$ cat src/rtl/bpsk_pkg.sv
// Shared constants and sizing helpers for the BPSK carrier-selection stage.
package bpsk_pkg;

  localparam logic [1:0] ST_IDLE  = 2'd0;
  localparam logic [1:0] ST_ALIGN = 2'd1;
  localparam logic [1:0] ST_MOD   = 2'd2;

  function automatic int samples_per_bit(input int sample_number, input int periods_per_bit);
    return sample_number * periods_per_bit;
  endfunction

  // Counter width that never collapses to zero bits.
  function automatic int cnt_width(input int n);
    return (n > 1) ? $clog2(n) : 1;
  endfunction

endpackage

$ cat src/rtl/bpsk_modulator_serializer.sv
// Word shift register and bit counter; presents the current symbol bit MSB first.
module bpsk_serializer
  import bpsk_pkg::*;
#(
  parameter int DATA_WIDTH = 8
) (
  input  logic                  clk,
  input  logic                  arstn,
  input  logic                  load,
  input  logic                  shift,
  input  logic [DATA_WIDTH-1:0] data,
  output logic                  msb,
  output logic                  last_bit
);

  localparam int BIT_W = cnt_width(DATA_WIDTH);

  logic [DATA_WIDTH-1:0] shreg_r;
  logic [BIT_W-1:0]      bit_cnt_r;

  // Load has priority so a back-to-back word replaces the finished one.
  always_ff @(posedge clk or negedge arstn) begin
    if (!arstn) begin
      shreg_r   <= '0;
      bit_cnt_r <= '0;
    end else if (load) begin
      shreg_r   <= data;
      bit_cnt_r <= '0;
    end else if (shift) begin
      shreg_r   <= shreg_r << 1;
      bit_cnt_r <= bit_cnt_r + BIT_W'(1);
    end else begin
      shreg_r   <= shreg_r;
      bit_cnt_r <= bit_cnt_r;
    end
  end

  assign msb      = shreg_r[DATA_WIDTH-1];
  assign last_bit = (bit_cnt_r == BIT_W'(DATA_WIDTH - 1));

endmodule

$ cat src/rtl/bpsk_modulator.sv
// BPSK carrier selector: serializes accepted words and picks sin or -sin per bit,
// with every symbol starting on a carrier period boundary.
module bpsk_modulator
  import bpsk_pkg::*;
#(
  parameter int SAMPLE_NUMBER   = 256,
  parameter int SAMPLE_WIDTH    = 12,
  parameter int PERIODS_PER_BIT = 1,
  parameter int DATA_WIDTH      = 8
) (
  input  logic                             clk,
  input  logic                             arstn,
  input  logic [DATA_WIDTH-1:0]            s_data,
  input  logic                             s_valid,
  output logic                             s_ready,
  output logic                             gen_en,
  input  logic [SAMPLE_WIDTH-1:0]          sin_in,
  input  logic [SAMPLE_WIDTH-1:0]          neg_sin_in,
  input  logic [$clog2(SAMPLE_NUMBER)-1:0] cnt_in,
  output logic [SAMPLE_WIDTH-1:0]          mod_out,
  output logic                             mod_valid,
  output logic                             busy
);

  localparam int CNT_W  = $clog2(SAMPLE_NUMBER);
  localparam int SPB    = samples_per_bit(SAMPLE_NUMBER, PERIODS_PER_BIT);
  localparam int SAMP_W = cnt_width(SPB);
  localparam logic [SAMP_W-1:0] SAMP_LAST = SAMP_W'(SPB - 1);

  logic [1:0]              state_r, state_nx;
  logic [SAMP_W-1:0]       samp_cnt_r, samp_nx, cur_samp_s;
  logic                    gen_en_r, gen_ok_r;
  logic [SAMPLE_WIDTH-1:0] mod_out_r;
  logic                    mod_valid_r, busy_r;
  logic                    boundary_s, emit_s, load_s, shift_s, s_ready_s;
  logic                    msb_s, last_bit_s;

  bpsk_serializer #(.DATA_WIDTH(DATA_WIDTH)) u_ser (
    .clk      (clk),
    .arstn    (arstn),
    .load     (load_s),
    .shift    (shift_s),
    .data     (s_data),
    .msb      (msb_s),
    .last_bit (last_bit_s)
  );

  // sin_in lags the generator counter by one, so cnt_in==1 means sample 0 is present.
  assign boundary_s = gen_ok_r && (cnt_in == CNT_W'(1));

  // Next-state, counter and handshake decode; emit_s marks a cycle that captures a sample.
  always_comb begin
    state_nx   = state_r;
    samp_nx    = samp_cnt_r;
    cur_samp_s = '0;
    emit_s     = 1'b0;
    load_s     = 1'b0;
    shift_s    = 1'b0;
    s_ready_s  = 1'b0;
    case (state_r)
      ST_IDLE: begin
        s_ready_s = gen_en_r;
        if (s_valid && gen_en_r) begin
          load_s   = 1'b1;
          samp_nx  = '0;
          state_nx = ST_ALIGN;
        end else begin
          state_nx = ST_IDLE;
        end
      end
      ST_ALIGN: begin
        if (boundary_s) begin
          emit_s = 1'b1;
        end else begin
          emit_s = 1'b0;
        end
      end
      ST_MOD: begin
        emit_s     = 1'b1;
        cur_samp_s = samp_cnt_r;
      end
      default: begin
        state_nx = ST_IDLE;
      end
    endcase

    if (emit_s) begin
      state_nx = ST_MOD;
      if (cur_samp_s == SAMP_LAST) begin
        samp_nx = '0;
        if (last_bit_s) begin
          s_ready_s = 1'b1;
          if (s_valid) begin
            load_s = 1'b1;
          end else begin
            state_nx = ST_IDLE;
          end
        end else begin
          shift_s = 1'b1;
        end
      end else begin
        samp_nx = cur_samp_s + SAMP_W'(1);
      end
    end else begin
      shift_s = 1'b0;
    end
  end

  // Generator enable rises once after reset and is never dropped.
  always_ff @(posedge clk or negedge arstn) begin
    if (!arstn) begin
      gen_en_r <= 1'b0;
      gen_ok_r <= 1'b0;
    end else begin
      gen_en_r <= 1'b1;
      gen_ok_r <= gen_en_r;
    end
  end

  // FSM, sample counter and registered sample output.
  always_ff @(posedge clk or negedge arstn) begin
    if (!arstn) begin
      state_r     <= ST_IDLE;
      samp_cnt_r  <= '0;
      mod_out_r   <= '0;
      mod_valid_r <= 1'b0;
      busy_r      <= 1'b0;
    end else begin
      state_r     <= state_nx;
      samp_cnt_r  <= samp_nx;
      mod_out_r   <= emit_s ? (msb_s ? sin_in : neg_sin_in) : '0;
      mod_valid_r <= emit_s;
      busy_r      <= (state_nx != ST_IDLE);
    end
  end

  assign s_ready   = s_ready_s;
  assign gen_en    = gen_en_r;
  assign mod_out   = mod_out_r;
  assign mod_valid = mod_valid_r;
  assign busy      = busy_r;

endmodule

$ cat config.mk
export PLATFORM = asap7
export DESIGN_NAME = bpsk_modulator
export DESIGN_NICKNAME = d
export VERILOG_FILES = /design/src/rtl/bpsk_pkg.sv /design/src/rtl/bpsk_modulator_serializer.sv /design/src/rtl/bpsk_modulator.sv
export SDC_FILE = /design/constraint.sdc
export NUM_CORES = 1
export LEC_CHECK = 0
export BUFFER_PORTS_ARGS = -buffer_cell BUFx3_ASAP7_75t_R
export CAP_MARGIN = 20
export CORE_MARGIN = 2
export CORE_UTILIZATION = 45
export CORNER = TC
export CTS_CLUSTER_DIAMETER = 15
export DETAILED_ROUTE_END_ITERATION = 10
export GPL_ROUTABILITY_DRIVEN = 0
export PLACE_DENSITY = 0.69
export SYNTH_ARGS = -nofsm -noshare
export SYNTH_HDL_FRONTEND = slang
export SYNTH_SLANG_ARGS = --single-unit
$ cat constraint.sdc
# times in ps, capacitances in fF
create_clock -name clk -period 298 [get_ports clk]
set_input_delay 14.9 -clock clk [delete_from_list [all_inputs] [get_ports clk]]
set_output_delay 14.9 -clock clk [all_outputs]
set_load 0.5 [all_outputs]
==> results of run 1 <==
## worst max-delay path, delay by kind of cell (launching register included)
kind	cells	cell delay (ps)
AO/OA/AOI/OAI	1	19
buffers and inverters	2	39
flip-flops	1	80
AND/OR/NAND/NOR	2	90
## placed cells by master, fill, tap and decap left out, drive strengths merged
cell and instances:
BUF 103, TIEHI 38, DFFASRHQN 37, INV 36, AND2 27, AO21 21
OR3 10, OA21 10, AO32 9, AND3 8, OR2 6, OR4 5
NOR2 5, AND4 4, NAND2 4, OAI22 2, AND5 2, XNOR2 2
AOI21 2, NOR3 1, NAND3 1, OA22 1, AO221 1, OAI21 1
## logic make-up (layout without fill, tap and decap cells)
family | after synthesis | in the layout | share of synthesized area [%]
compound gates | 47 | 47 | 17.1
simple gates | 73 | 73 | 23.8
xor+xnor | 2 | 2 | 1.13
flops | 37 | 37 | 49.4
buf+inv | 45 | 139 | 8.32
other cells | 1 | 38 | 0.154
## path summary, 6_finish.rpt
path	start	end	slack [ps]
setup / recovery	state_r[0]$_DFF_PN0_	s_ready	2
hold / removal	s_valid	u_ser.shreg_r[0]$_DFFE_PN0P_	4
setup reg to reg	samp_cnt_r[0]$_DFFE_PN0P_	u_ser.shreg_r[5]$_DFFE_PN0P_	11
hold reg to reg	gen_en$_DFF_PN0_	gen_ok_r$_DFF_PN0_	66
max in group asynchronous	arstn	samp_cnt_r[5]$_DFFE_PN0P_	246
min in group asynchronous	arstn	u_ser.shreg_r[4]$_DFFE_PN0P_	15
## layer usage
layer / routed length [um] / share of wire [%] / vias up / global-route usage, %
M7: 0 / 0 / - / 0
M6: 0 / 0 / 0 / 0
M5: 44 / 6.8 / 0 / 2.70
M4: 65 / 10 / 35 / 2.00
M3: 290 / 45 / 118 / 10.4
M2: 246 / 38 / 1207 / 12.4
M1: - / - / 904 / -
## timing repair
action,CTS,global route
hold buffers,17,6
setup endpoints to repair,1,2
gates cloned,0,0
endpoints found under the hold margin,50,6
setup buffers,4,3
gates resized for setup,0,1
pin swaps,2,2
## sequential cells by signal, indices dropped and copies added (netlist names)
register         flops
mod_out             12
mod_valid            1
state_r              2
samp_cnt_r           8
u_ser.shreg_r        8
u_ser.bit_cnt_r      3
gen_en               1
gen_ok_r             1
busy                 1
## cell type report
type | instances | share of cell area, %
flip-flops and latches | 37 | 35.2
multi-input cells | 122 | 30.1
repair buffers | 95 | 20.0
tie cells | 38 | 4.17
well taps | 56 | 4.10
inverters | 36 | 4.03
clock buffers | 8 | 2.31
## where the power goes
part | switching, mW | internal, mW
sequential | 0.0128 | 0.129
clock | 0.0473 | 0.0534
combinational | 0.0708 | 0.0901
total | 0.131 | 0.273
==> results.sh, run 1 <==
export IMPL_cp_data_arrival_time_ps=281
export IMPL_io_pin_count=59
export IMPL_io_buffers=58
export IMPL_start_util_pct=47.6
export IMPL_skew_ps=4.63
export IMPL_synthFlopType="DFFASRHQNx1"
export IMPL_yosys_cell_count_top_type="DFFASRHQNx1"
export IMPL_synth_common_cells="37 x DFFASRHQNx1, 34 x INVx1, 27 x AND2x2"
export IMPL_clkSlewWorstSetupHoldPaths_ps=33
export IMPL_leakagePower_nw=32.7
export IMPL_die_y_um=11.9
export IMPL_min_period_ps=296
export IMPL_maxCapViolations=0
export IMPL_cts_path_max_buffers=2
export IMPL_via_per_inst=5.78
export IMPL_period_share_pct=99.4
export IMPL_grtUsageTotal_pct=5.60
export IMPL_cts_tree="built"
export IMPL_cp_max_fo=5
export IMPL_place_area_um2=36.6
export IMPL_numCtsBuffers=5
export IMPL_cts_max_level=2
export IMPL_rsz0062_at_grt="true"
export IMPL_grt_remaining_overflow=0
export IMPL_grt_pass1_vias=2129
export IMPL_design_area_um2=39.8
export IMPL_seq_area_frac_synth_pct=49.4
export IMPL_finalNetCount=378
export IMPL_fillCellCount=355
export IMPL_cts_sinks=37
export IMPL_routed_wirelength_um=646
export IMPL_syn2layout_area_growth_pct=40.3
export IMPL_whs_ps=4.01
export IMPL_start_kind="flop"
export IMPL_max_freq_mhz=3380
export IMPL_cp_cell_sequence="INVx2 -> OR4x1 -> OR4x1 -> OAI22x1 -> BUFx3"
export IMPL_syn_area_um2=28.4
export IMPL_cts_root_buf="BUFx2"
export IMPL_dp_hpwl_um=487
export IMPL_setup_viol=0
export IMPL_worstPathRequired_ps=283
export IMPL_antenna_left=0
export IMPL_pwr_density_cell_nw_per_um2=10100
export IMPL_syn_avg_cell_area_um2=0.138
export IMPL_slowest_stage="DFFASRHQNx1"
export IMPL_synth_area_top_cells="DFFASRHQNx1 49%, AND2x2 8.3%, AO21x1 6.5%"
export IMPL_layout_drive_gt1_share_pct=45.8
export IMPL_finalSetupTns_ps=0
export IMPL_diodes=0
export IMPL_die_area_um2=143
export IMPL_path_class="flop to output port"
export IMPL_crit_path_max_incr_delay_ps=80
export IMPL_fin_ws_ps=1.84
export IMPL_synth_cells=205
export IMPL_synth_ff_latch_count=37
export IMPL_dp_slack_ps=22.9
export IMPL_path_common_cell="OR4x1"
export IMPL_finish_utilization_pct=66.8
export IMPL_status="completed"
export IMPL_insertion_delay_ps=52
export IMPL_yosys_warnings=1
export IMPL_grt_pass1_wl_um=1020
export IMPL_core_um2=59.6
export IMPL_hold_viol_final=0
export IMPL_multiInputGateArea_um2=12.0
export IMPL_drt_iter0_markers=63
export IMPL_finalPower_uw=403
export IMPL_min_path_cells=3
export IMPL_synthArstFlopShare_pct=100
export IMPL_rows=28
export IMPL_firstDrtPassIters=3
export IMPL_reg2reg_depth=6
export IMPL_drc=0
export IMPL_worst_slew_pin_slew_ps=159
export IMPL_grt_max_degree=38
export IMPL_instances_no_fill=392
export IMPL_wl_per_cell_um=1.65
export IMPL_yosysTopAreaCell="DFFASRHQNx1"
export IMPL_relSlewSlack_pct=50.5
export IMPL_slew_viol_final=0
export IMPL_synth_top_area_share_pct=49.4
export IMPL_ys_types=30
export IMPL_irDropWorstVdd_mv=3.03
export IMPL_hold_path_class="input port to flop"
export IMPL_regArea_um2=14.0
export IMPL_die_w_um=11.9
export IMPL_vias=2264
export IMPL_cp_end_kind="output port"
export IMPL_placed_cells=354
(Power assumes the default switching activity.)
==> run 2, diff against run 1 <==
- CELL_PAD_IN_SITES_DETAIL_PLACEMENT: unset -> 2
- CELL_PAD_IN_SITES_GLOBAL_PLACEMENT: unset -> 2
- CORE_UTILIZATION: 45 -> 34
- PLACE_DENSITY: 0.69 -> 0.79
==> results.sh, run 2 (synthesized netlist as in run 1, its figures left out) <==
export IMPL_finalNetCount=383
export IMPL_cp_data_arrival_time_ps=282
export IMPL_cp_max_fo=2
export IMPL_cp_end_kind="output port"
export IMPL_grt_max_degree=38
export IMPL_cts_tree="built"
export IMPL_via_per_inst=5.96
export IMPL_rows=33
export IMPL_vias=2427
export IMPL_syn2layout_area_growth_pct=41.8
export IMPL_multiInputGateArea_um2=11.9
export IMPL_cts_max_level=2
export IMPL_cp_cell_sequence="OR2x2 -> OR4x1 -> OR4x1 -> OAI22x1 -> BUFx3"
export IMPL_slowest_stage="DFFASRHQNx1"
export IMPL_clkSlewWorstSetupHoldPaths_ps=36
export IMPL_rsz0062_at_grt="true"
export IMPL_finalPower_uw=394
export IMPL_regArea_um2=14.0
export IMPL_wl_m2_um=292
export IMPL_hold_path_class="input port to flop"
export IMPL_cts_root_buf="BUFx2"
export IMPL_numCtsBuffers=5
export IMPL_hold_viol_final=0
export IMPL_irDropWorstVdd_mv=3.05
export IMPL_worst_slew_pin_slew_ps=170
export IMPL_min_period_ps=297
export IMPL_wl_per_cell_um=2.03
export IMPL_placed_cells=366
export IMPL_finish_utilization_pct=49.8
export IMPL_io_buffers=58
export IMPL_dp_hpwl_um=584
export IMPL_leakagePower_nw=32.8
export IMPL_die_area_um2=173
export IMPL_routed_wl_m4_um=64
export IMPL_layout_drive_gt1_share_pct=46.3
export IMPL_routed_wirelength_um=827
export IMPL_diodes=0
export IMPL_status="completed"
export IMPL_final_common_cell="BUFx3"
export IMPL_grt_remaining_overflow=0
export IMPL_drc=0
export IMPL_core_um2=80.8
export IMPL_die_y_um=13.1
export IMPL_io_pin_count=59
export IMPL_start_kind="flop"
export IMPL_maxCapViolations=0
export IMPL_drt_iter0_markers=76
export IMPL_design_area_um2=40.2
export IMPL_fillCellCount=590
export IMPL_path_class="flop to output port"
export IMPL_final_cell_mix="75 x BUFx3, 38 x TIEHIx1, 37 x DFFASRHQNx1"
export IMPL_path_common_cell="OR4x1"
export IMPL_cts_sinks=37
export IMPL_slew_viol_final=0
export IMPL_pwr_density_cell_nw_per_um2=9800
export IMPL_period_share_pct=99.7
export IMPL_dp_slack_ps=21.6
export IMPL_cts_path_max_buffers=2
export IMPL_finalSetupTns_ps=0
export IMPL_grt_pass1_wl_um=1330
export IMPL_worstPathRequired_ps=283
export IMPL_place_area_um2=37.0
export IMPL_crit_path_max_incr_delay_ps=70
export IMPL_start_util_pct=35.1
export IMPL_max_freq_mhz=3370
export IMPL_largest_reg_flops=12
export IMPL_grtUsageTotal_pct=5.94
export IMPL_antenna_left=0
export IMPL_setup_viol=0
export IMPL_skew_ps=5.40
export IMPL_firstDrtPassIters=2
export IMPL_route_m3_wl_um=434
export IMPL_fin_ws_ps=0.916
export IMPL_die_w_um=13.1
export IMPL_relSlewSlack_pct=46.9
export IMPL_insertion_delay_ps=54
export IMPL_instances_no_fill=407
export IMPL_whs_ps=4.42
export IMPL_grt_pass1_vias=2525
## run 2: changes by cell type in the layout (fill, tap and decap cells not counted), sizes merged
cell / delta
INV: +1
BUF: +4
## run 2: layout make-up
cell class	count	share of cell area (%)
sequential	37	34.9
multi-input combinational	122	29.7
timing repair buffer	100	20.8
tap	66	4.78
tie	38	4.13
inverter	36	3.99
clock buffer	7	1.52
clock inverter	1	0.181
## run 2: critical path, delay by kind of cell, from the launching register on
family | cells | cell delay, ps
AO/OA/AOI/OAI | 1 | 19
AND/OR/NAND/NOR | 3 | 117
flip-flops | 1 | 70
buffers and inverters | 1 | 21
## run 2: power by group
group,switching [mW],internal (mW)
clock network,0.0502,0.0329
registers,0.00961,0.129
logic,0.0784,0.0943
total,0.138,0.256
## run 2: routing by layer
layer	up-vias	part of all wire (%)	global-route usage [%]
M3	121	52	12.8
M5	0	4.4	2.00
M2	1355	35	11.8
M4	37	7.7	2.05
M6	0	0	0
M7	-	0	0
M1	914	-	-
## run 2: worst paths after layout
| check | start | endpoint | slack (ps) | depth (start not counted) |
|---|---|---|---|---|
| max | samp_cnt_r[2]$_DFFE_PN0P_ | s_ready | 0.9 | 5 |
| min | neg_sin_in[10] | mod_out[10]$_DFF_PN0_ | 4 | 4 |
| max reg2reg | samp_cnt_r[0]$_DFFE_PN0P_ | u_ser.shreg_r[3]$_DFFE_PN0P_ | 10 | 6 |
| min reg2reg | u_ser.shreg_r[3]$_DFFE_PN0P_ | u_ser.shreg_r[3]$_DFFE_PN0P_ | 66 | 2 |
| max in group asynchronous | arstn | u_ser.shreg_r[0]$_DFFE_PN0P_ | 244 | 3 |
| min in group asynchronous | arstn | gen_en$_DFF_PN0_ | 16 | 3 |
## run 2: repair_timing
| item | 4_1_cts | 5_1_grt |
|---|---|---|
| setup endpoints to repair | 1 | 1 |
| hold buffers | 23 | 2 |
| setup buffers | 7 | 1 |
| hold endpoints to repair | 56 | 2 |
| gates cloned | 0 | 0 |
| pin swaps | 4 | 1 |
| resized for setup | 0 | 0 |
==> run 3, diff against run 2 <==
- PLACE_DENSITY: 0.79 -> 0.78
- RECOVER_POWER: unset -> 25
- SYNTH_HIERARCHICAL: unset -> 1
- SYNTH_MINIMUM_KEEP_SIZE: unset -> 0
==> results.sh, run 3 <==
export IMPL_status="complete, but fails checks"
export IMPL_failed_checks="negative setup slack"
export IMPL_grt_max_degree=38
export IMPL_numCtsBuffers=5
export IMPL_finalPower_uw=429
export IMPL_irDropWorstVdd_mv=2.40
export IMPL_cts_tree="built"
export IMPL_antenna_left=0
export IMPL_grt_pass1_vias=2614
export IMPL_vias=2365
export IMPL_min_period_ps=312
export IMPL_rsz0062_at_grt="true"
export IMPL_ys_types=31
export IMPL_dp_slack_ps=-16.2
export IMPL_r2r_slack_ps=-14
export IMPL_relSlewSlack_pct=46.4
export IMPL_wl_m2_um=248
export IMPL_slew_viol_final=0
export IMPL_firstDrtPassIters=2
export IMPL_worst_slew_pin_slew_ps=172
export IMPL_design_area_um2=42.3
export IMPL_drt_iter0_markers=51
export IMPL_final_common_cell="BUFx3"
export IMPL_fin_ws_ps=-14.2
export IMPL_diodes=0
export IMPL_rows=33
export IMPL_largest_reg_flops=12
export IMPL_cp_data_arrival_time_ps=363
export IMPL_insertion_delay_ps=52
export IMPL_grtUsageTotal_pct=5.92
export IMPL_synth_top_area_share_pct=48.8
export IMPL_place_area_um2=38.3
export IMPL_cp_cell_sequence="OR2x2 -> OR5x1 -> OR4x1 -> NAND2x2 -> AND2x4 -> INVx4 -> OA211x2 -> AO21x2"
export IMPL_layout_drive_gt1_share_pct=51.7
export IMPL_cts_path_max_buffers=2
export IMPL_cts_root_buf="BUFx2"
export IMPL_yosys_cell_count_top_type="INVx1"
export IMPL_finish_utilization_pct=52.0
export IMPL_rr_startpoint="samp_cnt_r[5]$_DFFE_PN0P_"
export IMPL_cp_max_fo=4
export IMPL_synth_ff_latch_count=37
export IMPL_routed_wirelength_um=828
export IMPL_placed_cells=377
export IMPL_grt_pass1_wl_um=1320
export IMPL_min_path_cells=4
export IMPL_die_w_um=13.2
export IMPL_synthArstFlopShare_pct=100
export IMPL_routed_wl_m4_um=82
export IMPL_cp_startpoint="samp_cnt_r[5]$_DFFE_PN0P_"
export IMPL_drc=0
export IMPL_final_cell_mix="76 x BUFx3, 39 x BUFx2, 38 x TIEHIx1"
export IMPL_syn_avg_cell_area_um2=0.141
export IMPL_worstHoldStart="sin_in[9]"
export IMPL_yosysTopAreaCell="DFFASRHQNx1"
export IMPL_clkSlewWorstSetupHoldPaths_ps=37
export IMPL_maxCapViolations=0
export IMPL_hold_viol_final=0
export IMPL_reg2reg_depth=8
export IMPL_route_m3_wl_um=435
export IMPL_syn_area_um2=28.8
export IMPL_finalSetupTns_ps=-103
export IMPL_skew_ps=4.78
export IMPL_pwr_density_cell_nw_per_um2=10100
export IMPL_rr_endpoint="u_ser/shreg_r[6]$_DFFE_PN0P_"
export IMPL_dp_hpwl_um=596
export IMPL_synthFlopType="DFFASRHQNx1"
export IMPL_cp_end_kind="flop"
export IMPL_period_share_pct=105
export IMPL_path_class="flop to flop"
export IMPL_slowest_stage="DFFASRHQNx1"
export IMPL_die_y_um=13.2
export IMPL_max_freq_mhz=3200
export IMPL_cts_sinks=37
export IMPL_grt_remaining_overflow=0
export IMPL_leakagePower_nw=37.2
export IMPL_core_um2=81.3
export IMPL_syn2layout_area_growth_pct=47.1
export IMPL_finalNetCount=398
export IMPL_worstPathRequired_ps=349
export IMPL_synth_cells=204
export IMPL_start_util_pct=35.4
export IMPL_die_area_um2=174
export IMPL_seq_area_frac_synth_pct=48.8
export IMPL_top_layer="M5"
export IMPL_io_pin_count=59
export IMPL_instances_no_fill=422
export IMPL_crit_path_max_incr_delay_ps=67
export IMPL_setup_viol=10
export IMPL_wl_per_cell_um=1.96
export IMPL_cts_max_level=2
export IMPL_whs_ps=3.75
export IMPL_hold_path_class="input port to flop"
export IMPL_synth_area_top_cells="DFFASRHQNx1 49%, AND2x2 8.5%, INVx1 5.8%"
export IMPL_io_buffers=58
export IMPL_via_per_inst=5.60
export IMPL_start_kind="flop"
export IMPL_synth_common_cells="38 x INVx1, 37 x DFFASRHQNx1, 28 x AND2x2"
export IMPL_yosys_warnings=33
export IMPL_crit_path_end="u_ser/shreg_r[6]$_DFFE_PN0P_"
==> run 3: cell count changes after synthesis, sizes merged, moves of 3 or more <==
cell and change:
NAND2 +8, OAI21 +5, OA211 +7, INV +3
AND3 -6, AOI22 +3, AO32 -8, OR2 -4
OR3 -3, OA21 -7
==> run 3: worst max-delay path, delay by kind of cell (launching register included) <==
family	cells	cell delay, ps
and+or+nand+nor	5	170
buffers and inverters	1	12
AOI/OAI and AO/OA	2	61
DFF	1	67
==> run 3: cells by family (layout without fill, tap and decap cells) <==
logic type             after synthesis  in the layout  share of synthesized area, %
other                                2             38                         0.304
flip-flops                          37             37                          48.8
AO/OA/AOI/OAI                       45             45                          17.1
XOR/XNOR                             3              3                          1.72
AND/OR/NAND/NOR                     69             69                          22.1
buffers and inverters               48            164                          10.0
==> run 3: how the worst min path moves through the flow <==
| stage | end | slack, ps |
|---|---|---|
| floorplan | busy$_DFF_PN0_ | -6 |
| global placement | gen_ok_r$_DFF_PN0_ | 35 |
| detailed placement | gen_en$_DFF_PN0_ | 36 |
| CTS | state_r[1]$_DFF_PN0_ | 0.9 |
| global route | mod_out[9]$_DFF_PN0_ | 0.8 |
| finish | mod_out[9]$_DFF_PN0_ | 4 |
==> run 3: metal layers <==
metal | vias to the layer above | global-route usage (%)
M1 | 918 | -
M2 | 1267 | 9.26
M3 | 123 | 13.4
M4 | 57 | 3.02
M5 | 0 | 3.02
M6 | 0 | 0
M7 | - | 0
==> run 3: final cells by class <==
| class | instances | area [um^2] |
|---|---|---|
| Tap cell | 66 | 1.92 |
| Timing Repair inverter | 1 | 0.0875 |
| Tie cell | 38 | 1.66 |
| Fill cell | 594 | 39.0 |
| Inverter | 39 | 1.88 |
| Clock inverter | 1 | 0.0729 |
| Sequential cell | 37 | 14.0 |
| Multi-Input combinational cell | 117 | 11.8 |
| Timing Repair Buffer | 116 | 10.2 |
| Clock buffer | 7 | 0.612 |
==> run 3: repair_timing <==
| item | CTS | global route |
|---|---|---|
| hold buffers | 31 | 1 |
| endpoints found under the hold margin | 59 | 2 |
| setup endpoints to repair | 12 | 12 |
| gates resized for setup | 9 | 6 |
| setup buffers | 1 | 1 |
| cloned | 3 | 0 |
| pin swaps | 9 | 4 |
==> run 3: report_power, final <==
part	switching [mW]	total, mW	internal, mW
Combinational	0.0765	0.182	0.105
Sequential	0.0218	0.164	0.142
Clock	0.0502	0.0832	0.0330
